[src/rtl/ps2_pkg.sv]
// -----------------------------------------------------------------------------
// ps2_pkg
// Shared PS/2 definitions for the host transmitter and the keyboard receiver.
//
// Contents:
//   - FSM state codes for the host-to-device transmitter
//   - frame bit indices (data 0..7, parity, stop)
//   - odd_parity(): parity bit that makes the 9-bit {parity, data} odd
// -----------------------------------------------------------------------------
package ps2_pkg;

    // Transmitter FSM state codes.
    localparam logic [2:0] IDLE      = 3'd0;
    localparam logic [2:0] INHIBIT   = 3'd1;
    localparam logic [2:0] START     = 3'd2;
    localparam logic [2:0] SEND      = 3'd3;
    localparam logic [2:0] WAIT_ACK  = 3'd4;
    localparam logic [2:0] WAIT_IDLE = 3'd5;

    // Bit positions inside a frame after the start bit.
    localparam logic [3:0] PARITY_IDX = 4'd8;
    localparam logic [3:0] STOP_IDX   = 4'd9;

    // PS/2 uses odd parity: the parity bit is 1 when the data has an even
    // number of ones.
    function automatic logic odd_parity(input logic [7:0] data);
        return ~^data;
    endfunction

endpackage

[src/rtl/ps2_line_filter.sv]
// -----------------------------------------------------------------------------
// ps2_line_filter
// Conditions one raw PS/2 pin (clock or data) for use in the clk100 domain.
//
// A 2-FF synchronizer is followed by a stability filter: the filtered level
// only follows the synchronized value once it has differed from the current
// filtered level for FILTER_LEN consecutive cycles. Shorter glitches are
// dropped. A one-cycle fall pulse accompanies every filtered 1->0 change.
// Latency from a pin transition to the filtered change is 2+FILTER_LEN cycles.
//
// Ports:
//   clk      in  system clock
//   reset    in  synchronous, active-high; line idles high after reset
//   line_in  in  raw pin level (asynchronous)
//   level    out filtered line level
//   fall     out 1-cycle pulse when level goes 1->0
// -----------------------------------------------------------------------------
module ps2_line_filter #(
    parameter int FILTER_LEN = 4
) (
    input  logic clk,
    input  logic reset,
    input  logic line_in,
    output logic level,
    output logic fall
);

    localparam int CW = $clog2(FILTER_LEN + 1);
    localparam logic [CW-1:0] CNT_LAST = CW'(FILTER_LEN - 1);
    localparam logic [CW-1:0] CNT_ONE  = CW'(1);

    logic          sync1;
    logic          sync2;
    logic [CW-1:0] cnt;

    always_ff @(posedge clk) begin
        if (reset) begin
            sync1 <= 1'b1;
            sync2 <= 1'b1;
            level <= 1'b1;
            fall  <= 1'b0;
            cnt   <= '0;
        end else begin
            sync1 <= line_in;
            sync2 <= sync1;
            fall  <= 1'b0;
            if (sync2 == level) begin
                // Any return to the filtered level restarts the stability count.
                cnt <= '0;
            end else if (cnt == CNT_LAST) begin
                // This is the FILTER_LEN-th consecutive differing sample.
                level <= sync2;
                fall  <= ~sync2;
                cnt   <= '0;
            end else begin
                cnt <= cnt + CNT_ONE;
            end
        end
    end

endmodule

[src/rtl/ps2_host_tx.sv]
// -----------------------------------------------------------------------------
// ps2_host_tx
// PS/2 host-to-device transmitter. Sends one command byte to the keyboard and
// reports whether the device acknowledged it.
//
// Frame sequence:
//   INHIBIT   hold PS/2 clock low for INHIBIT_CYCLES
//   START     pull data low (start bit), then release clock the next cycle
//   SEND      on each device falling clock edge put out the next bit:
//             idx 0..7 data LSB first, idx 8 parity, idx 9 stop (released)
//   WAIT_ACK  on the next falling edge sample data: low means ACK
//   WAIT_IDLE wait for both lines high, then pulse done
// A timeout counter runs from START through WAIT_IDLE; reaching
// TIMEOUT_CYCLES releases the lines, pulses err and returns to IDLE.
//
// Handshake: a request is taken in the cycle where tx_valid and tx_ready are
// both high (tx_data is latched then). tx_ready is high only in IDLE and rises
// the cycle after done/err, so completion and a new accept never coincide.
// tx_valid while busy is ignored; nothing is queued.
//
// Ports:
//   clk, reset     system clock, synchronous active-high reset
//   tx_data/valid  command byte and request; tx_ready accept qualifier
//   ps2_clk_in     raw PS/2 clock pin level
//   ps2_data_in    raw PS/2 data pin level
//   ps2_clk_low    1 = pull PS/2 clock low (open-drain enable)
//   ps2_data_low   1 = pull PS/2 data low (open-drain enable)
//   busy           high in every state except IDLE
//   done           1-cycle pulse at frame end, ack_ok valid alongside
//   ack_ok         device ACK result, held until the next accept
//   err            1-cycle pulse on timeout (done not pulsed)
// -----------------------------------------------------------------------------
module ps2_host_tx
    import ps2_pkg::*;
#(
    parameter int INHIBIT_CYCLES = 12000,
    parameter int TIMEOUT_CYCLES = 1500000,
    parameter int FILTER_LEN     = 4
) (
    input  logic       clk,
    input  logic       reset,
    input  logic [7:0] tx_data,
    input  logic       tx_valid,
    output logic       tx_ready,
    input  logic       ps2_clk_in,
    input  logic       ps2_data_in,
    output logic       ps2_clk_low,
    output logic       ps2_data_low,
    output logic       busy,
    output logic       done,
    output logic       ack_ok,
    output logic       err
);

    localparam int INH_W = $clog2(INHIBIT_CYCLES + 1);
    localparam int TO_W  = $clog2(TIMEOUT_CYCLES + 1);

    localparam logic [INH_W-1:0] INH_LAST = INH_W'(INHIBIT_CYCLES - 1);
    localparam logic [INH_W-1:0] INH_ONE  = INH_W'(1);
    localparam logic [TO_W-1:0]  TO_LAST  = TO_W'(TIMEOUT_CYCLES - 1);
    localparam logic [TO_W-1:0]  TO_ONE   = TO_W'(1);

    logic [2:0]       state;
    logic [3:0]       idx;
    logic [8:0]       shreg;       // {parity, data}, shifted out LSB first
    logic [INH_W-1:0] inh_cnt;
    logic [TO_W-1:0]  to_cnt;
    logic             start_phase; // 0: drive start bit, 1: release clock

    logic clk_level;
    logic clk_fall;
    logic data_level;
    logic data_fall_unused;

    logic accept;
    logic timing;

    // -------------------------------------------------------------------------
    // Input conditioning, one filter per line
    // -------------------------------------------------------------------------
    ps2_line_filter #(
        .FILTER_LEN (FILTER_LEN)
    ) u_clk_filter (
        .clk     (clk),
        .reset   (reset),
        .line_in (ps2_clk_in),
        .level   (clk_level),
        .fall    (clk_fall)
    );

    ps2_line_filter #(
        .FILTER_LEN (FILTER_LEN)
    ) u_data_filter (
        .clk     (clk),
        .reset   (reset),
        .line_in (ps2_data_in),
        .level   (data_level),
        .fall    (data_fall_unused)
    );

    assign accept = tx_valid & tx_ready;
    assign busy   = (state != IDLE);

    // The timeout window opens once the clock is released (second START
    // cycle) and stays open until the frame completes.
    assign timing = (state == SEND) || (state == WAIT_ACK) ||
                    (state == WAIT_IDLE) || ((state == START) && start_phase);

    // -------------------------------------------------------------------------
    // FSM, counters and registered outputs
    // -------------------------------------------------------------------------
    always_ff @(posedge clk) begin
        if (reset) begin
            state        <= IDLE;
            idx          <= '0;
            shreg        <= '0;
            inh_cnt      <= '0;
            to_cnt       <= '0;
            start_phase  <= 1'b0;
            ps2_clk_low  <= 1'b0;
            ps2_data_low <= 1'b0;
            tx_ready     <= 1'b1;
            done         <= 1'b0;
            ack_ok       <= 1'b0;
            err          <= 1'b0;
        end else begin
            done <= 1'b0;
            err  <= 1'b0;

            case (state)
                IDLE: begin
                    ps2_clk_low  <= 1'b0;
                    ps2_data_low <= 1'b0;
                    tx_ready     <= 1'b1;
                    if (accept) begin
                        shreg    <= {odd_parity(tx_data), tx_data};
                        idx      <= '0;
                        inh_cnt  <= '0;
                        ack_ok   <= 1'b0;
                        tx_ready <= 1'b0;
                        state    <= INHIBIT;
                    end
                end

                INHIBIT: begin
                    ps2_clk_low  <= 1'b1;
                    ps2_data_low <= 1'b0;
                    if (inh_cnt == INH_LAST) begin
                        start_phase <= 1'b0;
                        state       <= START;
                    end else begin
                        inh_cnt <= inh_cnt + INH_ONE;
                    end
                end

                START: begin
                    // Data goes low while the clock is still held, so the
                    // device sees a request-to-send when the clock releases.
                    if (!start_phase) begin
                        ps2_data_low <= 1'b1;
                        to_cnt       <= '0;
                        start_phase  <= 1'b1;
                    end else begin
                        ps2_clk_low <= 1'b0;
                        state       <= SEND;
                    end
                end

                SEND: begin
                    if (clk_fall) begin
                        if (idx <= PARITY_IDX) begin
                            ps2_data_low <= ~shreg[0];
                            shreg        <= {1'b0, shreg[8:1]};
                            idx          <= idx + 4'd1;
                        end else begin
                            // idx == STOP_IDX: stop bit is a released line.
                            ps2_data_low <= 1'b0;
                            state        <= WAIT_ACK;
                        end
                    end
                end

                WAIT_ACK: begin
                    if (clk_fall) begin
                        ack_ok <= ~data_level;
                        state  <= WAIT_IDLE;
                    end
                end

                WAIT_IDLE: begin
                    if (clk_level && data_level) begin
                        done  <= 1'b1;
                        state <= IDLE;
                    end
                end

                default: begin
                    ps2_clk_low  <= 1'b0;
                    ps2_data_low <= 1'b0;
                    state        <= IDLE;
                end
            endcase

            // Timeout overrides whatever the state logic decided this cycle.
            if (timing) begin
                if (to_cnt == TO_LAST) begin
                    ps2_clk_low  <= 1'b0;
                    ps2_data_low <= 1'b0;
                    ack_ok       <= 1'b0;
                    err          <= 1'b1;
                    done         <= 1'b0;
                    state        <= IDLE;
                end else begin
                    to_cnt <= to_cnt + TO_ONE;
                end
            end
        end
    end

endmodule

[config.mk]
export PLATFORM = asap7
export DESIGN_NAME = ps2_host_tx
export DESIGN_NICKNAME = d
export VERILOG_FILES = /design/src/rtl/ps2_pkg.sv /design/src/rtl/ps2_line_filter.sv /design/src/rtl/ps2_host_tx.sv
export SDC_FILE = /design/constraint.sdc
export NUM_CORES = 1
export LEC_CHECK = 0
export BUFFER_PORTS_ARGS = -buffer_cell BUFx4_ASAP7_75t_R
export CAP_MARGIN = 10
export CORE_ASPECT_RATIO = 2
export CORE_MARGIN = 1.5
export CORE_UTILIZATION = 40
export CORNER = TC
export CTS_CLUSTER_DIAMETER = 25
export DETAILED_ROUTE_END_ITERATION = 6
export GPL_TIMING_DRIVEN = 0
export HOLD_SLACK_MARGIN = 6.0
export SLEW_MARGIN = 10
export SYNTH_ARGS = -nofsm -noshare
export SYNTH_HDL_FRONTEND = slang
export SYNTH_HIERARCHICAL = 1
export SYNTH_MINIMUM_KEEP_SIZE = 0
export SYNTH_SLANG_ARGS = --single-unit
[constraint.sdc]
# times in ps, capacitances in fF
create_clock -name clk -period 767 [get_ports clk]
set_input_delay 153.4 -clock clk [delete_from_list [all_inputs] [get_ports clk]]
set_output_delay 153.4 -clock clk [all_outputs]
set_load 1 [all_outputs]
==> metrics.txt, run 1 <==
outcome finished, final reports clean; highest metal used M5; hold-fix buffer count after cts 0; vias per inst ~7; Cells after Synth 455; Layout area overhead 12.5%; M3 WL post-DR 717 µm; Routed Antenna Nets 0; Comb pwr share 0.113; RSZ-0062 raised after global routing no; max frequency roughly 2800 MHz; Critical Path End Type output pin; Setup-failing EPs final 0; Min Hold Slack around 46 ps; Tightest Pin Transition 103 ps; DPL Wire Length ~940 µm; TritonCTS Buffers 9; remaining global-route overflow 0; Worst Reg-to-Reg Cells 7; root buffer cell BUFx4; ratio of cells with drive above 1 in the final layout 0.319; final setup margin a little over 400 ps; initial DRC count 82; worst path cell trace NAND3x1 -> BUFx4; Die ar. around 230 µm²; vias ~4200; DRT Wirelength approximately 1.2 mm; post-layout util 0.455; worst-path cell with the longest stage delay DFFHQNx1; Slew Viols, Final 0; CP max FO 5; worst vdd ir approximately 0.00097 V; wire length on M2 423 µm; Total GRT Usage 0.0654; post-route cell area around 66 µm²; Slew Limit Headroom 0.677; sequential share of power 0.527; Clk Latency, worst-skew pair ~64 ps; Die W around 12 µm; final critical-path share of the clock period 0.465; switching power ~56 µW; Port Buffers 19; synthesis warning total 34; initial core utilization 0.404; DRC viols 0; R2R Path Start to_cnt[14]; CTS clk-pin slew, worst paths 25 ps; GPL Wtd Cong ~0.53; Startpoint Class flop; CTS tree done; leakage roughly 0.058 µW; clock network fraction of total power 0.360; Cell Pwr Density 3270 nW/µm²; htree depth 3; Worst R2R Setup Slack approximately 430 ps; I/O pins 20; Setup crit end busy; Worst path depth 2; Max Cap Viol 0; post-DR wirelength/cell between 1.5 and 2 µm; Avg Inst Size Synth roughly 0.13 µm²; R2R Path End to_cnt[17]; internal power 160 µW; post-route setup TNS 0 ps; first-pass GRT wire length ~2 mm; Final #Nets about 500; pre-CTS setup slack between 300 and 400 ps; maximum clock path buffer count 2; worst setup path start state[0]; Setup CP Type flop to output pin; Clock Sink Count 71; Worst Hold Class flop to flop; buffers inserted during post-CTS setup optimization 0; final hold vios 0; worst path bufs/invs 1; M4 wire len 51 µm; Inserted Diodes 0; largest net degree at the start of global routing 13; Clock Skew around 4.4 ps; chip height 20.1 µm; Crit path largest cell delay 72 ps; Final min period approximately 360 ps; post_cts resized 0; Worst EP arrival 204 ps; vias in the first global route ~4200; Core Box Area 145 µm²; switch share 0.258; Post-Syn Nets approximately 470; CP delay by family, top flip-flops; Post-Syn Area ~59 µm²; DR pass1 iterations 2; Critical Path RT between 600 and 700 ps; placed cell area approximately 64 µm²; hold depth 1; row count 63
[sequential cells by signal, summed over array words and instances (netlist names), 3 cells and up]
name,count
u_data_filter/cnt,3
u_clk_filter/cnt,3
shreg,9
to_cnt,21
idx,4
state,3
inh_cnt,14
[layout make-up]
type	count	area, µm²
Fill cell	767	79.1
Multi-Input combinational cell	307	33.7
Sequential cell	71	20.7
Tap cell	126	3.67
Inverter	50	2.27
Buffer	27	2.06
Timing Repair Buffer	19	1.94
Clock buffer	12	1.44
Clock inverter	3	0.292
[power groups by stage]
stage / sequential, µW / clock, µW / combinational (µW)
3_3_place_gp: 119 / 0 / 24.5
2_1_floorplan: 118 / 0 / 19.0
3_5_place_dp: 119 / 0 / 24.5
5_1_grt: 114 / 82.2 / 25.6
6_report: 114 / 77.8 / 24.4
4_1_cts: 114 / 78.9 / 24.6
[layout by cell type, fill, tap and decap left out, types with 9 or more instances in the layout]
cell type	instances
OR3x1	21
XNOR2x2	9
OA211x2	21
DFFHQNx1	71
AOI211x1	21
OR4x1	19
BUFx4	28
AND3x1	22
BUFx2	25
AOI21x1	13
AO21x1	24
NOR2x1	16
OR5x1	9
OA21x2	28
AND2x2	9
NAND2x1	27
INVx1	44
OR2x2	17
OAI21x1	12
[per-stage QoR]
step | std cells | total power [µW]
floorplan | 455 | 137
finish | 615 | 216
detailed placement | 600 | 143
global placement | 600 | 143
global route | 615 | 222
CTS | 615 | 217
[worst min-delay path by stage]
stage	from	endpoint	slack, ps
floorplan	u_clk_filter/sync1	u_clk_filter/sync2	46
finish	u_clk_filter/sync1	u_clk_filter/sync2	46
detailed placement	u_clk_filter/sync1	u_clk_filter/sync2	47
CTS	u_clk_filter/sync1	u_clk_filter/sync2	47
global route	u_clk_filter/sync1	u_clk_filter/sync2	48
global placement	u_data_filter/sync1	u_data_filter/sync2	46
[routing by layer]
layer,track usage,vias up
M7,0,-
M6,0,0
M5,0.0224,0
M4,0.0145,24
M3,0.158,133
M2,0.118,2382
M1,-,1683
Power figures use the tool's default switching activity.
==> inputs of run 2 (changes only) <==
ABC_AREA = 1   (was default)
clock period = 375 ps   (was 767 ps; I/O delays follow)
==> metrics.txt, run 2 <==
DRT Wirelength around 1.4 mm; Clk Latency, worst-skew pair roughly 64 ps; chip height 21.9 µm; initial core utilization 0.407; Post-Syn Area around 70 µm²; Worst Hold Class input port to flop; outcome finished, final reports clean; Max Cap Viol 0; Post-Syn Nets between 500 and 600; Cell Pwr Density 5840 nW/µm²; post-route setup TNS 0 ps; internal power between 300 and 400 µW; RSZ-0062 raised after global routing no; Critical Path RT 425 ps; GPL Wtd Cong ~0.56; Slew Viols, Final 0; DRC viols 0; Comb pwr share 0.125; worst-path cell with the longest stage delay DFFHQNx1; wire length on M2 440 µm; post_cts resized 0; Slew Limit Headroom 0.678; root buffer cell BUFx4; Total GRT Usage 0.0652; Final min period 340 ps; initial DRC count 90; Port Buffers 19; DR pass1 iterations 4; CTS clk-pin slew, worst paths 25 ps; DPL Wire Length roughly 1.1 mm; max reg flops 21; largest net degree at the start of global routing 12; Critical Path End Type flop; Avg Inst Size Synth roughly 0.12 µm²; Worst EP arrival 390 ps; leading cell type in the layout, fill and taps excluded NOR2x1; CP max FO 10; Clock Sink Count 71; remaining global-route overflow 0; highest metal used M5; Crit path largest cell delay a little over 80 ps; final hold vios 0; post-layout util 0.451; CTS tree done; Die ar. around 270 µm²; Tightest Pin Transition ~100 ps; max frequency a little under 3000 MHz; Setup-failing EPs final 0; vias in the first global route roughly 4600; vias between 4000 and 5000; Die W about 12 µm; I/O pins 20; Cells after Synth around 580; Fillers approximately 950; commonest cells after routing, fill and taps aside 85 x NOR2x1, 71 x DFFHQNx1, 67 x NAND2x1, 59 x INVx1, 53 x AOI21x1; M4 wire len between 40 and 50 µm; worst path cell trace INVx3 -> NOR2x2 -> NAND2x2 -> NAND2x2 -> NOR2x2 -> AOI21x1 -> BUFx12f -> NAND3x2 -> AOI21x1; TritonCTS Buffers 9; worst vdd ir ~0.0019 V; maximum clock path buffer count 2; final critical-path share of the clock period 0.907; CP delay by family, top simple AND/OR/NAND/NOR gates; largest registers to_cnt x21, inh_cnt x14, shreg x9; Clock Skew 4.83 ps; Startpoint Class flop; Setup CP Type flop to flop; first-pass GRT wire length 2.24 mm; Biggest register to_cnt; placed cell area between 70 and 80 µm²; ratio of cells with drive above 1 in the final layout 0.263; vias per inst roughly 6; worst path bufs/invs 2; buffers inserted during post-CTS setup optimization 0; Final #Nets about 620; row count 69; M3 WL post-DR about 870 µm; synthesis warning total 34; clock network fraction of total power 0.365; htree depth 3; Core Box Area roughly 180 µm²; post-route cell area 79.0 µm²; Layout area overhead 11.0%; post-DR wirelength/cell 1.84 µm; leakage 0.0683 µW; Inserted Diodes 0; switch share 0.258; Routed Antenna Nets 0; hold-fix buffer count after cts 0; sequential share of power 0.511; switching power between 100 and 150 µW
-- run 2: power by group through the flow --
stage	sequential (µW)	combinational, µW	clock (µW)
after CTS	235	58.1	170
after global routing	236	60.4	178
after detailed placement	245	58.0	0
final	235	57.4	168
after floorplan	244	46.5	0
after global placement	245	57.5	0
-- run 2: path summary, 6_finish.rpt --
| check | startpoint | end | slack [ps] | depth (start not counted) |
|---|---|---|---|---|
| max reg2reg | state[2] | to_cnt[17] | 35 | 9 |
| min reg2reg | u_clk_filter/sync1 | u_clk_filter/sync2 | 47 | 1 |
| max | state[2] | to_cnt[17] | 35 | 9 |
| min | ps2_clk_in | u_clk_filter/sync1 | 40 | 2 |
-- run 2: metal layers --
layer  up-vias  track usage
M5           0       0.0197
M3          89        0.166
M7           -            0
M6           0            0
M4          19       0.0104
M2        2487        0.111
M1        1916            -
-- run 2: cell type report --
class,instances,area [µm²],area share
repair buffers,19,1.94,0.0246
multi-input cells,420,45.2,0.572
clock buffers,14,1.74,0.0220
plain buffers,22,2.10,0.0266
clock inverters,1,0.102,0.00129
inverters,68,3.19,0.0404
well taps,138,4.02,0.0510
flip-flops and latches,71,20.7,0.262
-- run 2: per-stage QoR --
| stage | hold WS (ps) | instances | setup slack (ps) | power, µW |
|---|---|---|---|---|
| finish | 39.7 | 753 | 34.9 | 461 |
| global route | 34.2 | 753 | 22.0 | 474 |
| CTS | 36.6 | 753 | 36.5 | 464 |
| detailed placement | 46.8 | 738 | 38.7 | 303 |
| global placement | 46.3 | 738 | 38.2 | 302 |
| floorplan | 45.7 | 581 | 82.8 | 291 |
==> inputs of run 3 (changes only) <==
MAX_ROUTING_LAYER = M5   (was default)
==> metrics.txt, run 3 (synthesis gave the netlist of run 2 again) <==
outcome finished, final reports clean; worst setup path start state[2]; first-pass GRT wire length around 2.2 mm; remaining global-route overflow 0; Worst Hold Class input port to flop; I/O pins 20; GPL Wtd Cong 0.601; CTS clk-pin slew, worst paths 25 ps; Max Cap Viol 0; final setup margin ~36 ps; Crit path largest cell delay 82 ps; Routed Antenna Nets 0; DR pass1 iterations 4; Startpoint Class flop; Die ar. 272 µm²; Worst Reg-to-Reg Cells 9; Worst R2R Setup Slack 36 ps; final critical-path share of the clock period 0.903; ratio of cells with drive above 1 in the final layout 0.263; Worst Hold Launch ps2_clk_in; DPL Wire Length roughly 1.1 mm; commonest cells after routing, fill and taps aside 85 x NOR2x1, 71 x DFFHQNx1, 67 x NAND2x1, 59 x INVx1, 53 x AOI21x1; CTS tree done; buffers inserted during post-CTS setup optimization 0; initial DRC count 99; Core Box Area approximately 180 µm²; Slew Viols, Final 0; largest registers to_cnt x21, inh_cnt x14, shreg x9; max reg flops 21; Critical Path RT 425 ps; Tightest Pin Transition between 100 and 150 ps; row count between 60 and 70; largest net degree at the start of global routing 12; chip height between 20 and 25 µm; Clk Latency, worst-skew pair 64 ps; total power 460 µW; Total GRT Usage 0.0851; maximum clock path buffer count 2; hold path endpoint u_clk_filter/sync1; post-DR wirelength/cell approximately 1.8 µm; Port Buffers 19; max frequency 2950 MHz; Worst EP arrival 388 ps; leakage between 0.06 and 0.07 µW; post-layout util 0.451; TritonCTS Buffers 9; htree depth 3; final hold vios 0; Biggest register to_cnt; RSZ-0062 raised after global routing no; Layout area overhead 11.0%; leading cell type in the layout, fill and taps excluded NOR2x1; Clock Skew around 5.0 ps; Min Hold Slack approximately 40 ps; hold depth 2; post-route setup TNS 0 ps; CP max FO 10; DRT Wirelength 1.39 mm; Inserted Diodes 0; hold-fix buffer count after cts 0; Slew Limit Headroom 0.681; Critical Path End Type flop; worst path cell trace INVx3 -> NOR2x2 -> NAND2x2 -> NAND2x2 -> NOR2x2 -> AOI21x1 -> BUFx12f -> NAND3x2 -> AOI21x1; Clock Sink Count 71; Setup CP Type flop to flop; Setup-failing EPs final 0; vias in the first global route 4594; Final #Nets between 600 and 700; worst vdd ir 0.00183 V; vias per inst roughly 6; pre-CTS setup slack just under 40 ps; initial core utilization 0.407; root buffer cell BUFx4; Cell Pwr Density between 5000 and 6000 nW/µm²; R2R Path End to_cnt[15]; post_cts resized 0; worst-path cell with the longest stage delay DFFHQNx1; Die W around 12 µm; Fillers 945; R2R Path Start state[2]; vias 4523; DRC viols 0; Final min period between 300 and 400 ps
[run 3: cell counts in the layout (fill, tap and decap cells not counted)]
No cell type changed its count.
[run 3: routing by layer]
metal | share of wire | track usage | vias to the layer above | wire length [µm]
M7 | 0 | - | - | 0
M5 | 0.022 | 0.0190 | 0 | 31
M2 | 0.32 | 0.113 | 2504 | 449
M3 | 0.63 | 0.165 | 83 | 869
M4 | 0.025 | 0.0121 | 19 | 35
M6 | 0 | - | 0 | 0
M1 | - | - | 1917 | -
[run 3: through the flow]
step	cells	area, µm²
2_1_floorplan	581	71.2
3_3_place_gp	738	77.1
3_5_place_dp	738	77.1
4_1_cts	753	79.0
5_1_grt	753	79.0
6_report	753	79.0
[run 3: final cells by class]
| class | instances | area (µm²) | area share |
|---|---|---|---|
| Buffer | 22 | 2.10 | 0.0266 |
| Tap cell | 138 | 4.02 | 0.0510 |
| Sequential cell | 71 | 20.7 | 0.262 |
| Clock buffer | 14 | 1.74 | 0.0220 |
| Inverter | 68 | 3.19 | 0.0404 |
| Timing Repair Buffer | 19 | 1.94 | 0.0246 |
| Multi-Input combinational cell | 420 | 45.2 | 0.572 |
| Clock inverter | 1 | 0.102 | 0.00129 |
[run 3: worst max-delay path by stage]
| stage | to | slack (ps) | cells after the start |
|---|---|---|---|
| CTS | to_cnt[15] | 36 | 9 |
| global route | to_cnt[13] | 22 | 9 |
| floorplan | to_cnt[15] | 83 | 9 |
| detailed placement | to_cnt[13] | 39 | 9 |
| global placement | to_cnt[18] | 38 | 9 |
| finish | to_cnt[15] | 36 | 9 |
[run 3: power breakdown]
group	leakage [µW]	switching, µW	internal, µW
Combinational	0.0504	32.0	25.3
Sequential	0.0156	5.05	230
Clock	0.00233	81.5	86.1
[run 3: critical path, delay by kind of cell (launching register included)]
| family | cells | cell delay (ps) |
|---|---|---|
| simple gates | 5 | 97 |
| flops | 1 | 82 |
| compound gates | 2 | 70 |
| buf+inv | 2 | 61 |
